**src/rtl/occupancy_controller.sv**
```systemverilog
// rtl/occupancy_controller.sv - car-park beam decoder FSM with saturating occupancy counter
module occupancy_controller #(
  parameter int COUNT_W   = 4,
  parameter int MAX_COUNT = 15
) (
  input  logic               clk,
  input  logic               reset,
  input  logic               a,
  input  logic               b,
  output logic               inc,
  output logic               dec,
  output logic [COUNT_W-1:0] count,
  output logic               full,
  output logic               empty,
  output logic               seq_err,
  output logic               sat_err
);

  typedef enum logic [2:0] {
    IDLE = 3'd0,
    EN1  = 3'd1,
    EN2  = 3'd2,
    EN3  = 3'd3,
    EX1  = 3'd4,
    EX2  = 3'd5,
    EX3  = 3'd6,
    WAIT = 3'd7
  } state_t;

  localparam logic [COUNT_W-1:0] CNT_MAX = COUNT_W'(MAX_COUNT);

  state_t             state_q, state_d;
  logic               inc_q, inc_d;
  logic               dec_q, dec_d;
  logic               seq_err_q, seq_err_d;
  logic               sat_err_q, sat_err_d;
  logic [COUNT_W-1:0] count_q, count_d;

  logic [1:0] ab;
  logic [1:0] held_ab;

  assign ab = {a, b};

  // Sensor pattern each tracking state was entered on; WAIT has none and is handled on its own.
  always_comb begin
    held_ab = 2'b00;
    case (state_q)
      EN1, EX3: held_ab = 2'b10;
      EN2, EX2: held_ab = 2'b11;
      EN3, EX1: held_ab = 2'b01;
      default:  held_ab = 2'b00;
    endcase
  end

  // Next state and pulse decode; a double-bit jump overrides the per-state table.
  always_comb begin
    state_d   = state_q;
    inc_d     = 1'b0;
    dec_d     = 1'b0;
    seq_err_d = 1'b0;
    if (state_q == WAIT) begin
      if (ab == 2'b00) state_d = IDLE;
    end else if (ab == held_ab) begin
      state_d = state_q;
    end else if ((ab ^ held_ab) == 2'b11) begin
      seq_err_d = 1'b1;
      state_d   = (ab == 2'b00) ? IDLE : WAIT;
    end else begin
      case (state_q)
        IDLE: state_d = (ab == 2'b10) ? EN1 : EX1;
        EN1:  state_d = (ab == 2'b11) ? EN2 : IDLE;
        EN2:  state_d = (ab == 2'b01) ? EN3 : EN1;
        EN3: begin
          if (ab == 2'b00) begin
            state_d = IDLE;
            inc_d   = 1'b1;
          end else begin
            state_d = EN2;
          end
        end
        EX1:  state_d = (ab == 2'b11) ? EX2 : IDLE;
        EX2:  state_d = (ab == 2'b10) ? EX3 : EX1;
        EX3: begin
          if (ab == 2'b00) begin
            state_d = IDLE;
            dec_d   = 1'b1;
          end else begin
            state_d = EX2;
          end
        end
        default: state_d = IDLE;
      endcase
    end
  end

  // Saturating counter update, applied on the same edge that registers inc/dec.
  always_comb begin
    count_d   = count_q;
    sat_err_d = 1'b0;
    if (inc_d) begin
      if (count_q == CNT_MAX) sat_err_d = 1'b1;
      else                    count_d   = count_q + 1'b1;
    end else if (dec_d) begin
      if (count_q == '0) sat_err_d = 1'b1;
      else               count_d   = count_q - 1'b1;
    end
  end

  // State, pulse and counter registers; reset drops any partial sequence.
  always_ff @(posedge clk or negedge reset) begin
    if (!reset) begin
      state_q   <= IDLE;
      inc_q     <= 1'b0;
      dec_q     <= 1'b0;
      seq_err_q <= 1'b0;
      sat_err_q <= 1'b0;
      count_q   <= '0;
    end else begin
      state_q   <= state_d;
      inc_q     <= inc_d;
      dec_q     <= dec_d;
      seq_err_q <= seq_err_d;
      sat_err_q <= sat_err_d;
      count_q   <= count_d;
    end
  end

  assign inc     = inc_q;
  assign dec     = dec_q;
  assign seq_err = seq_err_q;
  assign sat_err = sat_err_q;
  assign count   = count_q;
  assign full    = (count_q == CNT_MAX);
  assign empty   = (count_q == '0);

endmodule

```
**config.mk**
```make
export PLATFORM = asap7
export DESIGN_NAME = occupancy_controller
export DESIGN_NICKNAME = d
export VERILOG_FILES = /design/src/rtl/occupancy_controller.sv
export SDC_FILE = /design/constraint.sdc
export NUM_CORES = 1
export LEC_CHECK = 0
export BUFFER_PORTS_ARGS = -buffer_cell BUFx4_ASAP7_75t_R
export CAP_MARGIN = 25
export CORE_MARGIN = 0.75
export CORE_UTILIZATION = 50
export CORNER = BC
export DETAILED_ROUTE_END_ITERATION = 6
export GPL_ROUTABILITY_DRIVEN = 0
export PLACE_DENSITY = 0.77
export SETUP_SLACK_MARGIN = 30.0
export SLEW_MARGIN = 20
export SYNTH_ARGS = -nofsm -noshare
export SYNTH_HDL_FRONTEND = slang
export SYNTH_SLANG_ARGS = --single-unit
```
**constraint.sdc**
```tcl
# times in ps, capacitances in fF
create_clock -name clk -period 500 [get_ports clk]
set_input_delay 25 -clock clk [delete_from_list [all_inputs] [get_ports clk]]
set_output_delay 25 -clock clk [all_outputs]
set_load 2 [all_outputs]
```
**asap7_excerpts/config.mk**
```make
# Some lines of asap7/config.mk
# A value set with ?= is a default, which the design's own settings replace.
export DONT_USE_CELLS          = *x1p*_ASAP7* *xp*_ASAP7*
export DONT_USE_CELLS          += SDF* ICG*
export IO_PLACER_H             ?= M4
export IO_PLACER_V             ?= M5
export PLACE_DENSITY ?= 0.60
export MIN_ROUTING_LAYER       ?= M2
export MIN_CLK_ROUTING_LAYER   ?= M4
export MAX_ROUTING_LAYER       ?= M7
```
**asap7_excerpts/tech.lef**
```lef
# Some lines of asap7/lef/asap7_tech_1x_201209.lef
LAYER M1
  TYPE ROUTING ;
  DIRECTION VERTICAL ;
  PITCH 0.036 ;
  WIDTH 0.018 ;
END M1
LAYER M2
  TYPE ROUTING ;
  DIRECTION HORIZONTAL ;
  WIDTH 0.018 ;
  PITCH 0.045 0.036 ;
END M2
LAYER M3
  TYPE ROUTING ;
  DIRECTION VERTICAL ;
  PITCH 0.036 ;
  WIDTH 0.018 ;
END M3
LAYER M4
  TYPE ROUTING ;
  DIRECTION HORIZONTAL ;
  PITCH 0.048 ;
  WIDTH 0.024 ;
END M4
LAYER M5
  TYPE ROUTING ;
  DIRECTION VERTICAL ;
  PITCH 0.048 ;
  WIDTH 0.024 ;
END M5
LAYER M6
  TYPE ROUTING ;
  DIRECTION HORIZONTAL ;
  PITCH 0.064 ;
  WIDTH 0.032 ;
END M6
LAYER M7
  TYPE ROUTING ;
  DIRECTION VERTICAL ;
  PITCH 0.064 ;
  WIDTH 0.032 ;
  TYPE ROUTING ;
  DIRECTION VERTICAL ;
END M7
# Some lines of asap7/lef/asap7sc7p5t_28_R_1x_220121a.lef
SITE asap7sc7p5t
  CLASS CORE ;
  SIZE 0.054 BY 0.270 ;
END asap7sc7p5t
```
**asap7_excerpts/setRC.tcl**
```tcl
# Some lines of asap7/setRC.tcl
# Resistance in kohm and capacitance in fF, per um of wire. Final timing uses extracted values instead.
set_layer_rc -layer M2 -resistance 4.62311E-02 -capacitance 1.84542E-01
set_layer_rc -layer M3 -resistance 3.63251E-02 -capacitance 1.53955E-01
set_layer_rc -layer M4 -resistance 2.03083E-02 -capacitance 1.89434E-01
set_layer_rc -layer M5 -resistance 1.93005E-02 -capacitance 1.71593E-01
set_layer_rc -layer M6 -resistance 1.18619E-02 -capacitance 1.76146E-01
set_layer_rc -layer M7 -resistance 1.25311E-02 -capacitance 1.47030E-01
set_wire_rc -signal -resistance 3.23151E-02 -capacitance 1.73323E-01
set_wire_rc -clock -resistance 5.13971E-02 -capacitance 1.44549E-01
```
**asap7_excerpts/cells.lib**
```liberty
/* Parts of the Liberty data used for synthesis and timing (excerpt, values as in the source).
   Cells: for some kinds of gate, the type with the most instances after synthesis (run 1). Some
   cells of the worst setup path after layout (run 1) are included. Delay tables are given for some
   arcs of that path, cut to the rows and columns near its slews and loads. Where several tables fit
   an arc's edges, the slowest sets its delay; tables that set no delay on this path are left out.
   Further tables are examples, with their first few index points only. Units and nominal
   conditions, the same in each file, are given once. Everything else is left out. */
/* asap7/lib/NLDM/asap7sc7p5t_AO_RVT_FF_nldm_211120.lib.gz */
library (asap7sc7p5t_AO_RVT_FF_nldm_211120) {
  delay_model : table_lookup;
  capacitive_load_unit (1,ff);
  leakage_power_unit : "1pW";
  time_unit : "1ps";
  voltage_unit : "1V";
  nom_temperature : 0;
  nom_voltage : 0.77;
  operating_conditions (PVT_0P77V_0C) {
    process : 1;
    temperature : 0;
    voltage : 0.77;
  }
  cell (AO21x1_ASAP7_75t_R) {
    area : 0.08748;
    leakage_power () {
      value : 82.0151;
    }
    pin (Y) {
      direction : output;
      function : "(A1 * A2) + (B)";
      max_capacitance : 46.08;
    }
    pin (A1) {
      direction : input;
      capacitance : 0.620008;
    }
    pin (A2) {
      direction : input;
      capacitance : 0.634173;
    }
    pin (B) {
      direction : input;
      capacitance : 0.634463;
    }
  }
}
/* asap7/lib/NLDM/asap7sc7p5t_INVBUF_RVT_FF_nldm_220122.lib.gz */
library (asap7sc7p5t_INVBUF_RVT_FF_nldm_211120) {
  lu_table_template (delay_template_7x7_x1) {
    variable_1 : input_net_transition;
    variable_2 : total_output_net_capacitance;
  }
  power_lut_template (power_template_7x7_x1) {
    variable_1 : input_transition_time;
    variable_2 : total_output_net_capacitance;
  }
  cell (INVx1_ASAP7_75t_R) {
    area : 0.04374;
    leakage_power () {
      value : 32.6162;
    }
    pin (Y) {
      direction : output;
      function : "!A";
      max_capacitance : 46.08;
      internal_power () {
        related_pin : "A";
        rise_power (power_template_7x7_x1) {
          index_1 ("5, 10");
          index_2 ("0.72, 1.44, 2.88");
          values ( \
            "0.156114, 0.160783, 0.164614", \
            "0.150311, 0.153121, 0.155965" \
          );
        }
      }
    }
    pin (A) {
      direction : input;
      capacitance : 0.683716;
    }
  }
  cell (INVx5_ASAP7_75t_R) {
    area : 0.10206;
    pin (Y) {
      direction : output;
      function : "!A";
      max_capacitance : 184.32;
      timing () {
        related_pin : "A";
        timing_sense : negative_unate;
        timing_type : combinational;
        cell_fall (delay_template_7x7_x1) {
          index_1 ("20, 40, 80");
          index_2 ("2.88, 5.76");
          values ( \
            "6.59726, 9.01964", \
            "8.20061, 11.4463", \
            "10.0308, 14.3484" \
          );
        }
      }
    }
    pin (A) {
      direction : input;
      capacitance : 3.22842;
    }
  }
}
/* asap7/lib/NLDM/asap7sc7p5t_SIMPLE_RVT_FF_nldm_211120.lib.gz */
library (asap7sc7p5t_SIMPLE_RVT_FF_nldm_250407) {
  lu_table_template (delay_template_7x7) {
    variable_1 : input_net_transition;
    variable_2 : total_output_net_capacitance;
  }
  cell (AND2x2_ASAP7_75t_R) {
    area : 0.08748;
    pin (Y) {
      direction : output;
      function : "(A * B)";
      max_capacitance : 92.16;
      timing () {
        related_pin : "A";
        timing_sense : positive_unate;
        timing_type : combinational;
        cell_fall (delay_template_7x7) {
          index_1 ("10, 20, 40");
          index_2 ("1.44, 2.88, 5.76");
          values ( \
            "16.4898, 18.7461, 22.5859", \
            "19.8157, 22.0731, 25.917", \
            "25.0816, 27.4386, 31.3662" \
          );
        }
      }
    }
    pin (A) {
      direction : input;
      capacitance : 0.565527;
    }
    pin (B) {
      direction : input;
      capacitance : 0.577011;
    }
  }
  cell (AND3x1_ASAP7_75t_R) {
    area : 0.08748;
    cell_leakage_power : 64.4823;
    leakage_power () {
      value : 64.4823;
    }
    pin (Y) {
      direction : output;
      function : "(A * B * C)";
      max_capacitance : 46.08;
    }
    pin (A) {
      direction : input;
      capacitance : 0.653322;
    }
    pin (B) {
      direction : input;
      capacitance : 0.612447;
    }
    pin (C) {
      direction : input;
      capacitance : 0.645417;
    }
  }
  cell (FAx1_ASAP7_75t_R) {
    area : 0.20412;
    pin (CON) {
      direction : output;
      function : "(!A * !B) + (!A * !CI) + (!B * !CI)";
      max_capacitance : 46.08;
      timing () {
        related_pin : "CI";
        timing_sense : negative_unate;
        timing_type : combinational;
        when : "(!A * B)";
        cell_rise (delay_template_7x7) {
          index_1 ("20, 40, 80");
          index_2 ("0.72, 1.44");
          values ( \
            "17.9819, 21.8717", \
            "23.0376, 27.7676", \
            "29.8491, 36.0523" \
          );
        }
      }
    }
    pin (SN) {
      direction : output;
      function : "(A * B * !CI) + (A * !B * CI) + (!A * B * CI) + (!A * !B * !CI)";
      max_capacitance : 46.08;
    }
    pin (A) {
      direction : input;
      capacitance : 2.04328;
    }
    pin (B) {
      direction : input;
      capacitance : 2.24198;
    }
    pin (CI) {
      direction : input;
      capacitance : 1.65129;
    }
  }
  cell (OR5x1_ASAP7_75t_R) {
    area : 0.11664;
    pin (Y) {
      direction : output;
      function : "(A) + (B) + (C) + (D) + (E)";
      max_capacitance : 46.08;
      timing () {
        related_pin : "E";
        timing_sense : positive_unate;
        timing_type : combinational;
        cell_fall (delay_template_7x7) {
          index_1 ("10, 20");
          index_2 ("2.88, 5.76, 11.52");
          values ( \
            "40.6736, 49.1681, 63.9006", \
            "42.1233, 50.6051, 65.3382" \
          );
        }
      }
    }
    pin (A) {
      direction : input;
      capacitance : 0.56734;
    }
    pin (B) {
      direction : input;
      capacitance : 0.522478;
    }
    pin (C) {
      direction : input;
      capacitance : 0.520474;
    }
    pin (D) {
      direction : input;
      capacitance : 0.52088;
    }
    pin (E) {
      direction : input;
      capacitance : 0.561649;
    }
  }
  cell (XNOR2x1_ASAP7_75t_R) {
    area : 0.17496;
    pin (Y) {
      direction : output;
      function : "(A * B) + (!A * !B)";
      max_capacitance : 46.08;
      timing () {
        related_pin : "B";
        timing_sense : non_unate;
        timing_type : combinational;
        cell_rise (delay_template_7x7) {
          index_1 ("10, 20");
          index_2 ("0.72, 1.44, 2.88");
          values ( \
            "8.69749, 10.626, 14.3929", \
            "10.4827, 12.7339, 16.782" \
          );
        }
      }
    }
    pin (A) {
      direction : input;
      capacitance : 1.68122;
    }
    pin (B) {
      direction : input;
      capacitance : 1.69924;
    }
  }
}
/* asap7/lib/NLDM/asap7sc7p5t_SEQ_RVT_FF_nldm_220123.lib */
library (asap7sc7p5t_SEQ_RVT_FF_nldm_220123) {
  lu_table_template (delay_template_7x7) {
    variable_1 : input_net_transition;
    variable_2 : total_output_net_capacitance;
  }
  power_lut_template (passive_power_template_7x1) {
    variable_1 : input_transition_time;
  }
  cell (DFFASRHQNx1_ASAP7_75t_R) {
    area : 0.37908;
    leakage_power () {
      value : 190.671;
    }
    pin (QN) {
      direction : output;
      function : "IQN";
      max_capacitance : 46.08;
      timing () {
        related_pin : "CLK";
        timing_sense : non_unate;
        timing_type : rising_edge;
        cell_rise (delay_template_7x7) {
          index_1 ("5, 10, 20");
          index_2 ("5.76, 11.52");
          values ( \
            "55.9834, 72.4464", \
            "57.5094, 74.0094", \
            "60.2201, 76.7139" \
          );
        }
      }
    }
    pin (CLK) {
      direction : input;
      capacitance : 0.503152;
      internal_power () {
        when : "(!D * !RESETN * !SETN * !QN)";
        rise_power (passive_power_template_7x1) {
          index_1 ("5, 10");
          values ( \
            "0.3345, 0.32966" \
          );
        }
      }
    }
    pin (D) {
      direction : input;
      capacitance : 0.623429;
    }
    pin (RESETN) {
      direction : input;
      capacitance : 0.802909;
    }
    pin (SETN) {
      direction : input;
      capacitance : 1.16446;
    }
    ff (IQN,IQNN) {
      clear : "!SETN";
      clocked_on : "CLK";
      next_state : "!D";
      preset : "!RESETN";
    }
  }
}
```
# After elaboration in Yosys (flattened, before gate mapping)

Cells that the tools add are included.
W data, S select, Z words.

Bits in registers: 11
Input bits: 4
Output and inout port bits: 10
Logic and storage cells: 69

Equal/unequal tests: 17
Bitwise gates (word level): 1
Reduce and logical (&&, ||, !) cells: 9
Add/subtract/negate cells: 2
Mux-type cells: 34

Operators with widths:

| kind                  | number |
|---|---|
| $mux W3               | 8 |
| $pmux W3 S7           | 1 |
| $mux W1               | 16 |
| $mux W4               | 4 |
| $eq A3 B3 Y1 const B  | 4 |
| $mux W2               | 4 |
| $eq A2 B2 Y1 const B  | 3 |
| $eq A3 B2 Y1 const B  | 2 |
| $pmux W2 S3           | 1 |
| $reduce_or A2 Y1      | 3 |
| $add A4 B1 Y4 const B | 1 |
| $eq A4 B4 Y1 const B  | 1 |
| $logic_not A4 Y1      | 1 |
| $ne A2 B1 Y1 const B  | 2 |
| $ne A2 B2 Y1 const B  | 2 |
| $sub A4 B1 Y4 const B | 1 |
| $eq A3 B1 Y1 const B  | 1 |
| $logic_not A3 Y1      | 1 |
| $reduce_and A3 Y1     | 1 |
| $eq A2 B1 Y1 const B  | 1 |
| $eq A2 B2 Y1          | 1 |
| $logic_not A2 Y1      | 1 |
| $reduce_and A2 Y1     | 1 |
| $reduce_bool A2 Y1    | 1 |
| $xor A2 B2 Y2         | 1 |

# Depth between registers and ports, before layout

Gate-level depths: netlist (run 1).

Word-level depth: 10
Depth in mapped cells: 9
Mapped depth without buffers: 7

# Least setup slack after synthesis (run 1)

Ideal clock, no wire load.

Path type: register to register
Start: reg state_q[2]
End: reg count_q[2] (netlist: count[2])
Stages on the path, launching flop included: 10
Buffers on the path: 2
Library setup time: 15.5 ps
Arrival: 185.9 ps
Setup slack: 298.6 ps
Clock period less this slack: 201.4 ps
Path through: DFFASRHQNx1 BUFx6f INVx5 OR5x1 BUFx6f FAx1 INVx1 AND2x2 AO32x1 XNOR2x1

Word-level cells in the longest chain between the ends: 10

Ends and longest elaborated chain:

| element                                              | RTL line | source |
|---|---|---|
| from (decl)                                          | 32       | `state_t state_q, state_d;` |
| from (signal assigned)                               | 119      | `state_q <= state_d;` |
| $eq A3 B2 Y1, or another cell as far along           | 47, 69   |  |
| $reduce_or A2 Y1                                     | 47       | `case (state_q)` |
| $pmux W2 S3                                          | 47       |  |
| $xor A2 B2 Y2                                        | 65       | `end else if ((ab ^ held_ab) == 2'b11) begin` |
| $eq A2 B2 Y1                                         | 65       |  |
| $mux W1                                              | 65       |  |
| $mux W1                                              | 63       | `end else if (ab == held_ab) begin` |
| $mux W1                                              | 61       | `if (state_q == WAIT) begin` |
| $ne A2 B1 Y1 (no line), or another cell as far along | n/a      |  |
| $reduce_and A3 Y1 (no line)                          | n/a      |  |
| to (signal assigned)                                 | 124      | `count_q <= count_d;` |
| to (decl)                                            | 37       | `logic [COUNT_W-1:0] count_q, count_d;` |

Parallel ways exist; a longest one is shown, timed or not.
A chain may end at the register's enable or synchronous reset.

# Final worst setup path (run 1)

Ends and elaborated chain as after synthesis.

# The excerpt's cells in the synthesized netlist (run 1)

Cells by type:

| library cell     | number | area of all instances (um2) |
|---|---|---|
| INVx1            | 15     | 0.656 |
| DFFASRHQNx1      | 11     | 4.170 |
| AO21x1           | 6      | 0.525 |
| AND3x1           | 3      | 0.262 |
| XNOR2x1          | 2      | 0.350 |
| AND2x2           | 2      | 0.175 |
| FAx1             | 1      | 0.204 |
| OR5x1            | 1      | 0.117 |
| INVx5            | 1      | 0.102 |
| other types (21) | 30     | 3.572 |
| total            | 72     | 10.133 |

# Worst setup path after layout (run 1), arc by arc

Loads are pin plus wire capacitance. Wire resistance can move a delay away from a plain table lookup.

Path type: register to register
Launch clock arrival: 29.7 ps

Arc by arc:

| library cell | arc       | transitions  | wire delay to the input (ps) | slew at the input (ps) | load capacitance (fF) | arc delay (ps) |
|---|---|---|---|---|---|---|
| DFFASRHQNx1  | CLK to QN | rise to rise | 0.0                          | 16.6                   | 8.91                  | 68.1 |
| INVx5        | A to Y    | rise to fall | 0.5                          | 64.0                   | 3.47                  | 10.0 |
| OR5x1        | E to Y    | fall to fall | 0.2                          | 14.4                   | 6.69                  | 51.7 |
| FAx1         | CI to CON | fall to rise | 0.9                          | 43.3                   | 1.43                  | 28.4 |
| INVx1        | A to Y    | rise to fall | 0.1                          | 38.3                   | 0.59                  | 8.5 |
| AND2x2       | A to Y    | fall to fall | 0.0                          | 10.6                   | 0.63                  | 15.4 |
| AO32x1       | B1 to Y   | fall to fall | 0.0                          | 5.6                    | 1.78                  | 23.9 |
| XNOR2x1      | B to Y    | fall to rise | 0.2                          | 14.0                   | 0.77                  | 9.5 |

Arrival: 247.3 ps
Required time: 517.5 ps
Setup slack: 270.3 ps

==> flow_summary.toml, run 1 <==
[floorplanning]
die_x_um = 6.00
coreArea_um2 = 19.4
die-area_um2 = 36.0
placementRows = 16
fp.dieH_um = 6.00
ios = 14
initial_core_util = 0.523

[power_and_ir_drop]
peakVddDrop_v = 0.00396
p_leak_nw = 6.31
cellPowerDensity_nw_per_um2 = 12400

[yosys]
yosys-top-cells-count = "15 x INVx1, 11 x DFFASRHQNx1, 6 x AO21x1"
syn-cell-area_um2 = 10.1
syn-mean-instance-area_um2 = 0.141
yosysTopAreaCell = "DFFASRHQNx1"
synth_top_area_frac = 0.412
yosys.cell_count.top_type = "INVx1"
synth_comb_area_leader = "compound AO/OA/AOI/OAI gates"
yosysWarnings = 1
synth_xor_area_frac = 0.0504
synth-simple-area-share = 0.154
synthArstFlopShare = 1.00
synth_fa_ha_area_frac = 0.0201
synth_compound_area_frac = 0.230
synth_cells = 72
ys_ff_latch = 11
yosysUniqueCellTypes = 30
yosysSeqAreaShare = 0.412
synthFlopType = "DFFASRHQNx1"
synth_area_leaders = "DFFASRHQNx1 41%, INVx1 6.5%, AO21x1 5.2%"

[global_routing]
track_usage = 0.0656
grt_pass1_wl_um = 292
first_global_vias = 683
grt_overflow = 0
grt_max_degree = 13

[worst_setup_path]
r2r-end = "count[2]"
worst-setup-path-type = "reg2reg"
ff2ff_setup_slack_ps = 270
crit_path_end_kind = "flop"
cp.depth = 7
ff2ff_path_depth = 7
worstSetupStartpoint = "state_q[2]"
crit_path_end = "count[2]"
crit_chain = "INVx5 > OR5x1 > FAx1 > INVx1 > AND2x2 > AO32x1 > XNOR2x1"
arrival_ps = 247
cp_top_family = "flip-flops"
critPathRequiredTime_ps = 518
cp_slowest_cell = "DFFASRHQNx1"
r2r_start = "state_q[2]"
worstSetupStartpointType = "flop"
path_buf_inv = 2
crit_fanout = 8
slowest_delay_ps = 68

[place]
post-place-ws_ps = 274
port_buffers = 13
dpl.hpwl_um = 134

[routing]
dr.pass1.iters = 4
viasPerCell = 5.77
routedWlPerCell_um = 1.33
vias = 739
wirelength_um = 170
final_antenna_net_count = 0
drc = 0
drt_iter0_markers = 5

[cts]
clkLatencyLatePin_ps = 30
cts_tree = "done"
cts.path.max_buffers = 2
cts_resized = 0
cts_inserted_buffers = 3
cts-root-buf = "BUFx2"
cts.reportedPaths.clkPinSlew_ps = 17
h-tree-depth = 1
cts.sinks = 11

[sta]
period_minus_slack_ps = 230
max_freq_mhz = 4350
setup_viol = 0
relSlewSlack = 0.800
final-hold-violation-count = 0
grt_setup_unrepaired = "false"
tns_ps = 0
slew_viol_final = 0
worstMarginPinSlew_ps = 64.0
worst_slack_ps = 270
skew_ps = 1.90
layout_worst_path_cycle_share = 0.459

[hold_path]
hp-class = "in2async"

[layout]
final-seq-area_um2 = 4.17
area_growth_pct = 27.5
drive_gt1_frac = 0.302
nets = 102
fill_cells = 94
n_antenna_cell = 0
multi_input_area_um2 = 4.61

[flow_run]
max_cap_viol_count = 0

[status]
status = "completed"
## how the worst min path moves through the flow
| stage | cells past startpoint | to | start |
|---|---|---|---|
| global placement | 1 | sat_err | reset |
| global route | 2 | state_q[1] | reset |
| detailed placement | 1 | sat_err | reset |
| finish | 2 | state_q[0] | reset |
| floorplan | 0 | count[0] | reset |
| CTS | 2 | state_q[0] | reset |
## power by group
group	leakage, nW	switching (mW)	internal (mW)
sequential	1.24	0.0161	0.0416
clock	0.359	0.0118	0.0215
combinational	4.71	0.0318	0.0371
## cells in the final DEF (no fill, tap or decap), types with 2 or more instances in the layout
cell         count
AND2x2           2
AND3x1           3
AND4x2           2
AO21x1           6
AO22x1           3
AOI21x1          2
AOI22x1          2
BUFx2            4
BUFx4           13
DFFASRHQNx1     11
INVx1           15
OR3x1            3
TIEHIx1         11
XNOR2x1          2
## repair_timing
item | CTS | global route
setup buffers | 0 | 0
hold buffers | 1 | 0
hold endpoints to repair | 11 | 0
## layer usage
| metal | vias to the layer above | GRT usage | routed length, µm |
|---|---|---|---|
| M7 | - | 0 | 0 |
| M6 | 0 | 0 | 0 |
| M5 | 0 | 0.0279 | 9 |
| M4 | 14 | 0.0159 | 19 |
| M3 | 63 | 0.128 | 86 |
| M2 | 384 | 0.151 | 55 |
| M1 | 278 | - | - |
## worst register-to-register path, stage by stage (launching register included)
cell         delay, ps
DFFASRHQNx1         68
INVx5               11
OR5x1               52
FAx1                29
INVx1                9
AND2x2              15
AO32x1              24
XNOR2x1             10
## cells by family (layout without fill, tap and decap cells)
| logic type | after synthesis | in the layout |
|---|---|---|
| buffers and inverters | 21 | 35 |
| AOI/OAI and AO/OA | 19 | 19 |
| and+or+nand+nor | 16 | 16 |
| DFF | 11 | 11 |
| xor gates and xnor gates | 3 | 3 |
| adders and majority gates | 1 | 1 |
| other | 1 | 11 |
## flip-flops by register name, indices dropped and copies added (netlist names)
signal	cells
count	4
state_q	3
dec	1
inc	1
sat_err	1
seq_err	1
## per-stage QoR
stage                     cells  utilization  instance area (µm²)  power, mW  hold slack [ps]
after global routing        128        0.667                 12.9      0.166             4.11
after detailed placement    123        0.640                 12.4      0.127             34.6
after floorplan              82            -                 10.6      0.109             8.10
final                       128        0.667                 12.9      0.160             4.42
after global placement      123        0.640                 12.4      0.126             34.3
after CTS                   128        0.667                 12.9      0.160             4.71
## area by class of cell
cell class / instances / area share
Inverter: 17 / 0.0677
Clock buffer: 4 / 0.0350
Multi-Input combinational cell: 39 / 0.357
Timing Repair Buffer: 14 / 0.108
Tap cell: 32 / 0.0722
Tie cell: 11 / 0.0372
Sequential cell: 11 / 0.323
No activity file was read; power rests on OpenSTA's default activity.
==> run 2, diff against run 1 <==
- clock period: 500 -> 225 ps (I/O delays scaled with it)
==> run 2 against run 1 <==
  * Critical path type unchanged
  * Clock skew is 0.38 ps higher
  * Highest routed layer unchanged
  * Sequential cell count unchanged
  * Critical endpoint unchanged
  * Total power is 110% higher
  * Final cell count rose by 5.5%
  * Largest power group unchanged
==> flow_summary.toml, run 2 (synthesis gave the netlist of run 1 again) <==
[worst_setup_path]
worstSetupStartpointType = "flop"
cp_top_family = "flip-flops"
crit_path_end = "count[2]"
r2r_start = "state_q[2]"
ff2ff_path_depth = 7
cp.depth = 7
cp_slowest_cell = "DFFASRHQNx1"
slowest_delay_ps = 53
arrival_ps = 205
worst-setup-path-type = "reg2reg"
path_buf_inv = 2
ff2ff_setup_slack_ps = 37
worstSetupStartpoint = "state_q[2]"
crit_chain = "INVx5 > OR5x1 > FAx1 > INVx1 > AND2x2 > AO32x1 > XNOR2x1"
crit_path_end_kind = "flop"
critPathRequiredTime_ps = 242
r2r-end = "count[2]"
crit_fanout = 2

[cts]
cts_tree = "done"
cts.sinks = 11
cts_inserted_buffers = 3
clkLatencyLatePin_ps = 29
cts.reportedPaths.clkPinSlew_ps = 16
cts.path.max_buffers = 2
h-tree-depth = 1
cts_resized = 0
cts-root-buf = "BUFx2"

[floorplanning]
die-area_um2 = 36.0
coreArea_um2 = 19.4
initial_core_util = 0.523
die_x_um = 6.00
fp.dieH_um = 6.00
placementRows = 16
ios = 14

[layout]
layout_commonest_cell = "INVx1"
n_antenna_cell = 0
drive_gt1_frac = 0.350
area_growth_pct = 31.8
final_cell_mix = "15 x INVx1, 13 x BUFx4, 11 x DFFASRHQNx1, 11 x TIEHIx1"
largest_reg_flops = 4
final_area_um2 = 13.4
nets = 109

[place]
port_buffers = 13
placed_cell_area_um2 = 12.7
dpl.hpwl_um = 132

[routing]
routedWlPerCell_um = 1.29
dr.pass1.iters = 3
wirelength_um = 174
vias = 753
viasPerCell = 5.58
final_antenna_net_count = 0
drt_iter0_markers = 16
drc = 0

[sta]
relSlewSlack = 0.866
final-hold-violation-count = 0
skew_ps = 2.28
setup_viol = 0
layout_worst_path_cycle_share = 0.836
slew_viol_final = 0
period_minus_slack_ps = 188
grt_setup_unrepaired = "false"
max_freq_mhz = 5320
worstMarginPinSlew_ps = 43.0
tns_ps = 0

[global_routing]
track_usage = 0.0669
grt_overflow = 0
first_global_vias = 705
grt_max_degree = 13
grt_pass1_wl_um = 303

[flow_run]
max_cap_viol_count = 0

[power_and_ir_drop]
p_int_mw = 0.210
cellPowerDensity_nw_per_um2 = 25700
seqPwrFrac = 0.343
peakVddDrop_v = 0.00641
power_switching_mw = 0.133
p_leak_nw = 6.66
clkPwrFrac = 0.139
power_frac_comb = 0.518
netSwitchingFraction = 0.387

[status]
status = "completed"

[hold_path]
hp-class = "in2reg"
[run 2: cell types whose count changed in the layout (fill, tap and decap cells not counted), sizes merged]
cell	previous run	this run
BUF	18	25
[run 2: worst min-delay path by stage]
stage,start,end,slack (ps),cells after the start
finish,b,state_q[1],8,2
global route,b,state_q[1],6,2
CTS,b,state_q[1],7,2
detailed placement,reset,sat_err,21,1
global placement,reset,count[3],20,1
floorplan,reset,count[0],-6,0
[run 2: layout make-up]
type | instances | area [µm²]
tap | 32 | 0.933
tie | 11 | 0.481
multi-input combinational | 39 | 4.61
clock buffer | 4 | 0.292
timing repair buffer | 21 | 2.00
sequential | 11 | 4.17
inverter | 17 | 0.875
fill | 102 | 6.01
[run 2: layer usage]
metal | share of wire | global-route usage | wire length (µm) | up-vias
M1 | - | - | - | 291
M2 | 0.37 | 0.153 | 64 | 414
M3 | 0.52 | 0.134 | 90 | 40
M4 | 0.069 | 0.0159 | 12 | 8
M5 | 0.034 | 0.0253 | 6 | 0
M6 | 0 | 0 | 0 | 0
M7 | 0 | 0 | 0 | -
[run 2: timing repair]
item | in CTS | in global routing
hold endpoints to repair | 11 | 0
endpoints found under the setup margin | 0 | 1
hold buffers | 2 | 0
setup buffers | 0 | 2
[run 2: power by group through the flow]
stage / logic, mW / registers [mW] / clock network [mW]
floorplan: 0.122 / 0.121 / 0
global placement: 0.170 / 0.119 / 0
detailed placement: 0.172 / 0.120 / 0
CTS: 0.173 / 0.118 / 0.0481
global route: 0.187 / 0.119 / 0.0514
finish: 0.178 / 0.118 / 0.0476
[run 2: through the flow]
step	cells	hold slack (ps)	util	setup WS, ps	power, mW
finish	135	8.10	0.690	36.9	0.343
global route	135	6.47	0.690	32.3	0.357
detailed placement	127	20.5	0.658	33.0	0.292
CTS	133	6.65	0.681	31.0	0.339
global placement	127	20.4	0.658	37.7	0.289
floorplan	82	-5.65	-	24.9	0.243
==> run 3, diff against run 2 <==
- CORE_UTILIZATION: 50 -> 49
- PLACE_DENSITY: 0.77 -> 0.78
- clock period: 225 -> 160 ps (I/O delays scaled with it)
==> run 3 against run 2 <==
  * The run now ends with setup timing unresolved
  * Register-to-register slack worse by 69 ps
  * Combinational power increased by 100%
  * Cell area grew 16%
  * Worst hold slack worse by 3.6 ps
  * Clock power increased by 43%
  * Clock-buffer cell count did not move
  * Global-route usage up 1.2 points
  * Sequential power increased by 36%
  * Critical endpoint unchanged
  * Highest routed layer unchanged
==> flow_summary.toml, run 3 (synthesis gave the netlist of run 1 again) <==
[status]
status = "complete, but fails checks"
violations = "setup timing"

[worst_setup_path]
crit_fanout = 2
crit_path_end_kind = "flop"
worst-setup-path-type = "reg2reg"
ff2ff_path_depth = 7
ff2ff_setup_slack_ps = -33
worstSetupStartpoint = "state_q[2]"
r2r_start = "state_q[2]"
arrival_ps = 209
crit_path_end = "count[2]"
worstSetupStartpointType = "flop"
r2r-end = "count[2]"
critPathRequiredTime_ps = 176

[routing]
final_antenna_net_count = 0
wirelength_um = 201
vias = 843
dr.pass1.iters = 2
viasPerCell = 5.47
drt_iter0_markers = 11
drc = 0
routedWlPerCell_um = 1.31

[cts]
cts.reportedPaths.clkPinSlew_ps = 16
cts_tree = "done"
cts_inserted_buffers = 3
clkLatencyLatePin_ps = 29
h-tree-depth = 1
cts.path.max_buffers = 2
cts.sinks = 11
cts-root-buf = "BUFx2"

[floorplanning]
placementRows = 16
coreArea_um2 = 19.6
fp.dieH_um = 6.05
ios = 14
die-area_um2 = 36.6
die_x_um = 6.05
initial_core_util = 0.517

[sta]
worst_slack_ps = -32.5
slew_viol_final = 0
worstMarginPinSlew_ps = 37.6
setup_viol = 5
layout_worst_path_cycle_share = 1.20
max_freq_mhz = 5190
grt_setup_unrepaired = "true"
skew_ps = 0.598
holdWs_ps = 4.54
period_minus_slack_ps = 193
relSlewSlack = 0.883
tns_ps = -65.1
final-hold-violation-count = 0

[layout]
n_antenna_cell = 0
final-seq-area_um2 = 4.17
largest_reg_flops = 4
area_growth_pct = 52.2
stdcell_count = 154
drive_gt1_frac = 0.500
fill_cells = 89
multi_input_area_um2 = 4.69
final_area_um2 = 15.4
final_cell_mix = "22 x BUFx3, 12 x INVx1, 11 x DFFASRHQNx1, 11 x TIEHIx1, 9 x BUFx4"
nets = 128
final_core_util = 0.787
layout_commonest_cell = "BUFx3"

[power_and_ir_drop]
cellPowerDensity_nw_per_um2 = 38000
p_leak_nw = 8.74
p_total_mw = 0.586
peakVddDrop_v = 0.0132

[place]
dpl.hpwl_um = 144
post-place-ws_ps = -27.5
placed_cell_area_um2 = 13.9
place_inst = 140
port_buffers = 13

[hold_path]
hp-class = "in2async"

[global_routing]
grt_pass1_wl_um = 350
grt_overflow = 0
track_usage = 0.0787
first_global_vias = 793
grt_max_degree = 12

[flow_run]
max_cap_viol_count = 0
-- run 3: cell count changes in the layout (fill, tap and decap cells not counted), sizes merged --
cell	change
BUF	+19
-- run 3: worst max-delay path: stages, from the launching register on --
cell and delay, ps:
DFFASRHQNx1 53, INVx5 6, OR5x1 39, FAx1 23, INVx1 8, AND2x2 15, AO32x1 25, XNOR2x1 11
-- run 3: cell type report --
class / instances / area share
tie cells: 11 / 0.0312
multi-input cells: 39 / 0.304
flip-flops and latches: 11 / 0.270
inverters: 17 / 0.0605
well taps: 32 / 0.0605
repair buffers: 40 / 0.254
clock buffers: 4 / 0.0189
-- run 3: per-layer routing --
metal  global-route usage  up-vias  routed length (µm)
M1                      -      328                   -
M2                  0.183      469                  77
M3                  0.159       38                 104
M4                 0.0193        8                  13
M5                 0.0251        0                   5
M6                      0        0                   0
M7                      0        -                   0
-- run 3: how the worst min path moves through the flow --
stage	cells after the start	slack (ps)	end	from
6_report	3	5	count[1]	reset
5_1_grt	3	6	count[1]	reset
4_1_cts	3	6	count[1]	reset
3_5_place_dp	1	18	count[2]	reset
2_1_floorplan	0	-9	count[0]	reset
3_3_place_gp	1	17	count[2]	reset
-- run 3: power breakdown --
part / switching, mW / internal (mW) / leakage [nW]
logic: 0.152 / 0.206 / 7.32
registers: 0.0308 / 0.130 / 1.24
clock network: 0.0348 / 0.0332 / 0.174
total: 0.218 / 0.369 / 8.74
-- run 3: what timing repair did --
item | 4_1_cts | 5_1_grt
setup buffers | 5 | 3
hold endpoints to repair | 11 | 0
hold buffers | 2 | 0
pin swaps | 4 | 3
resized for setup | 11 | 6
setup endpoints to repair | 14 | 15
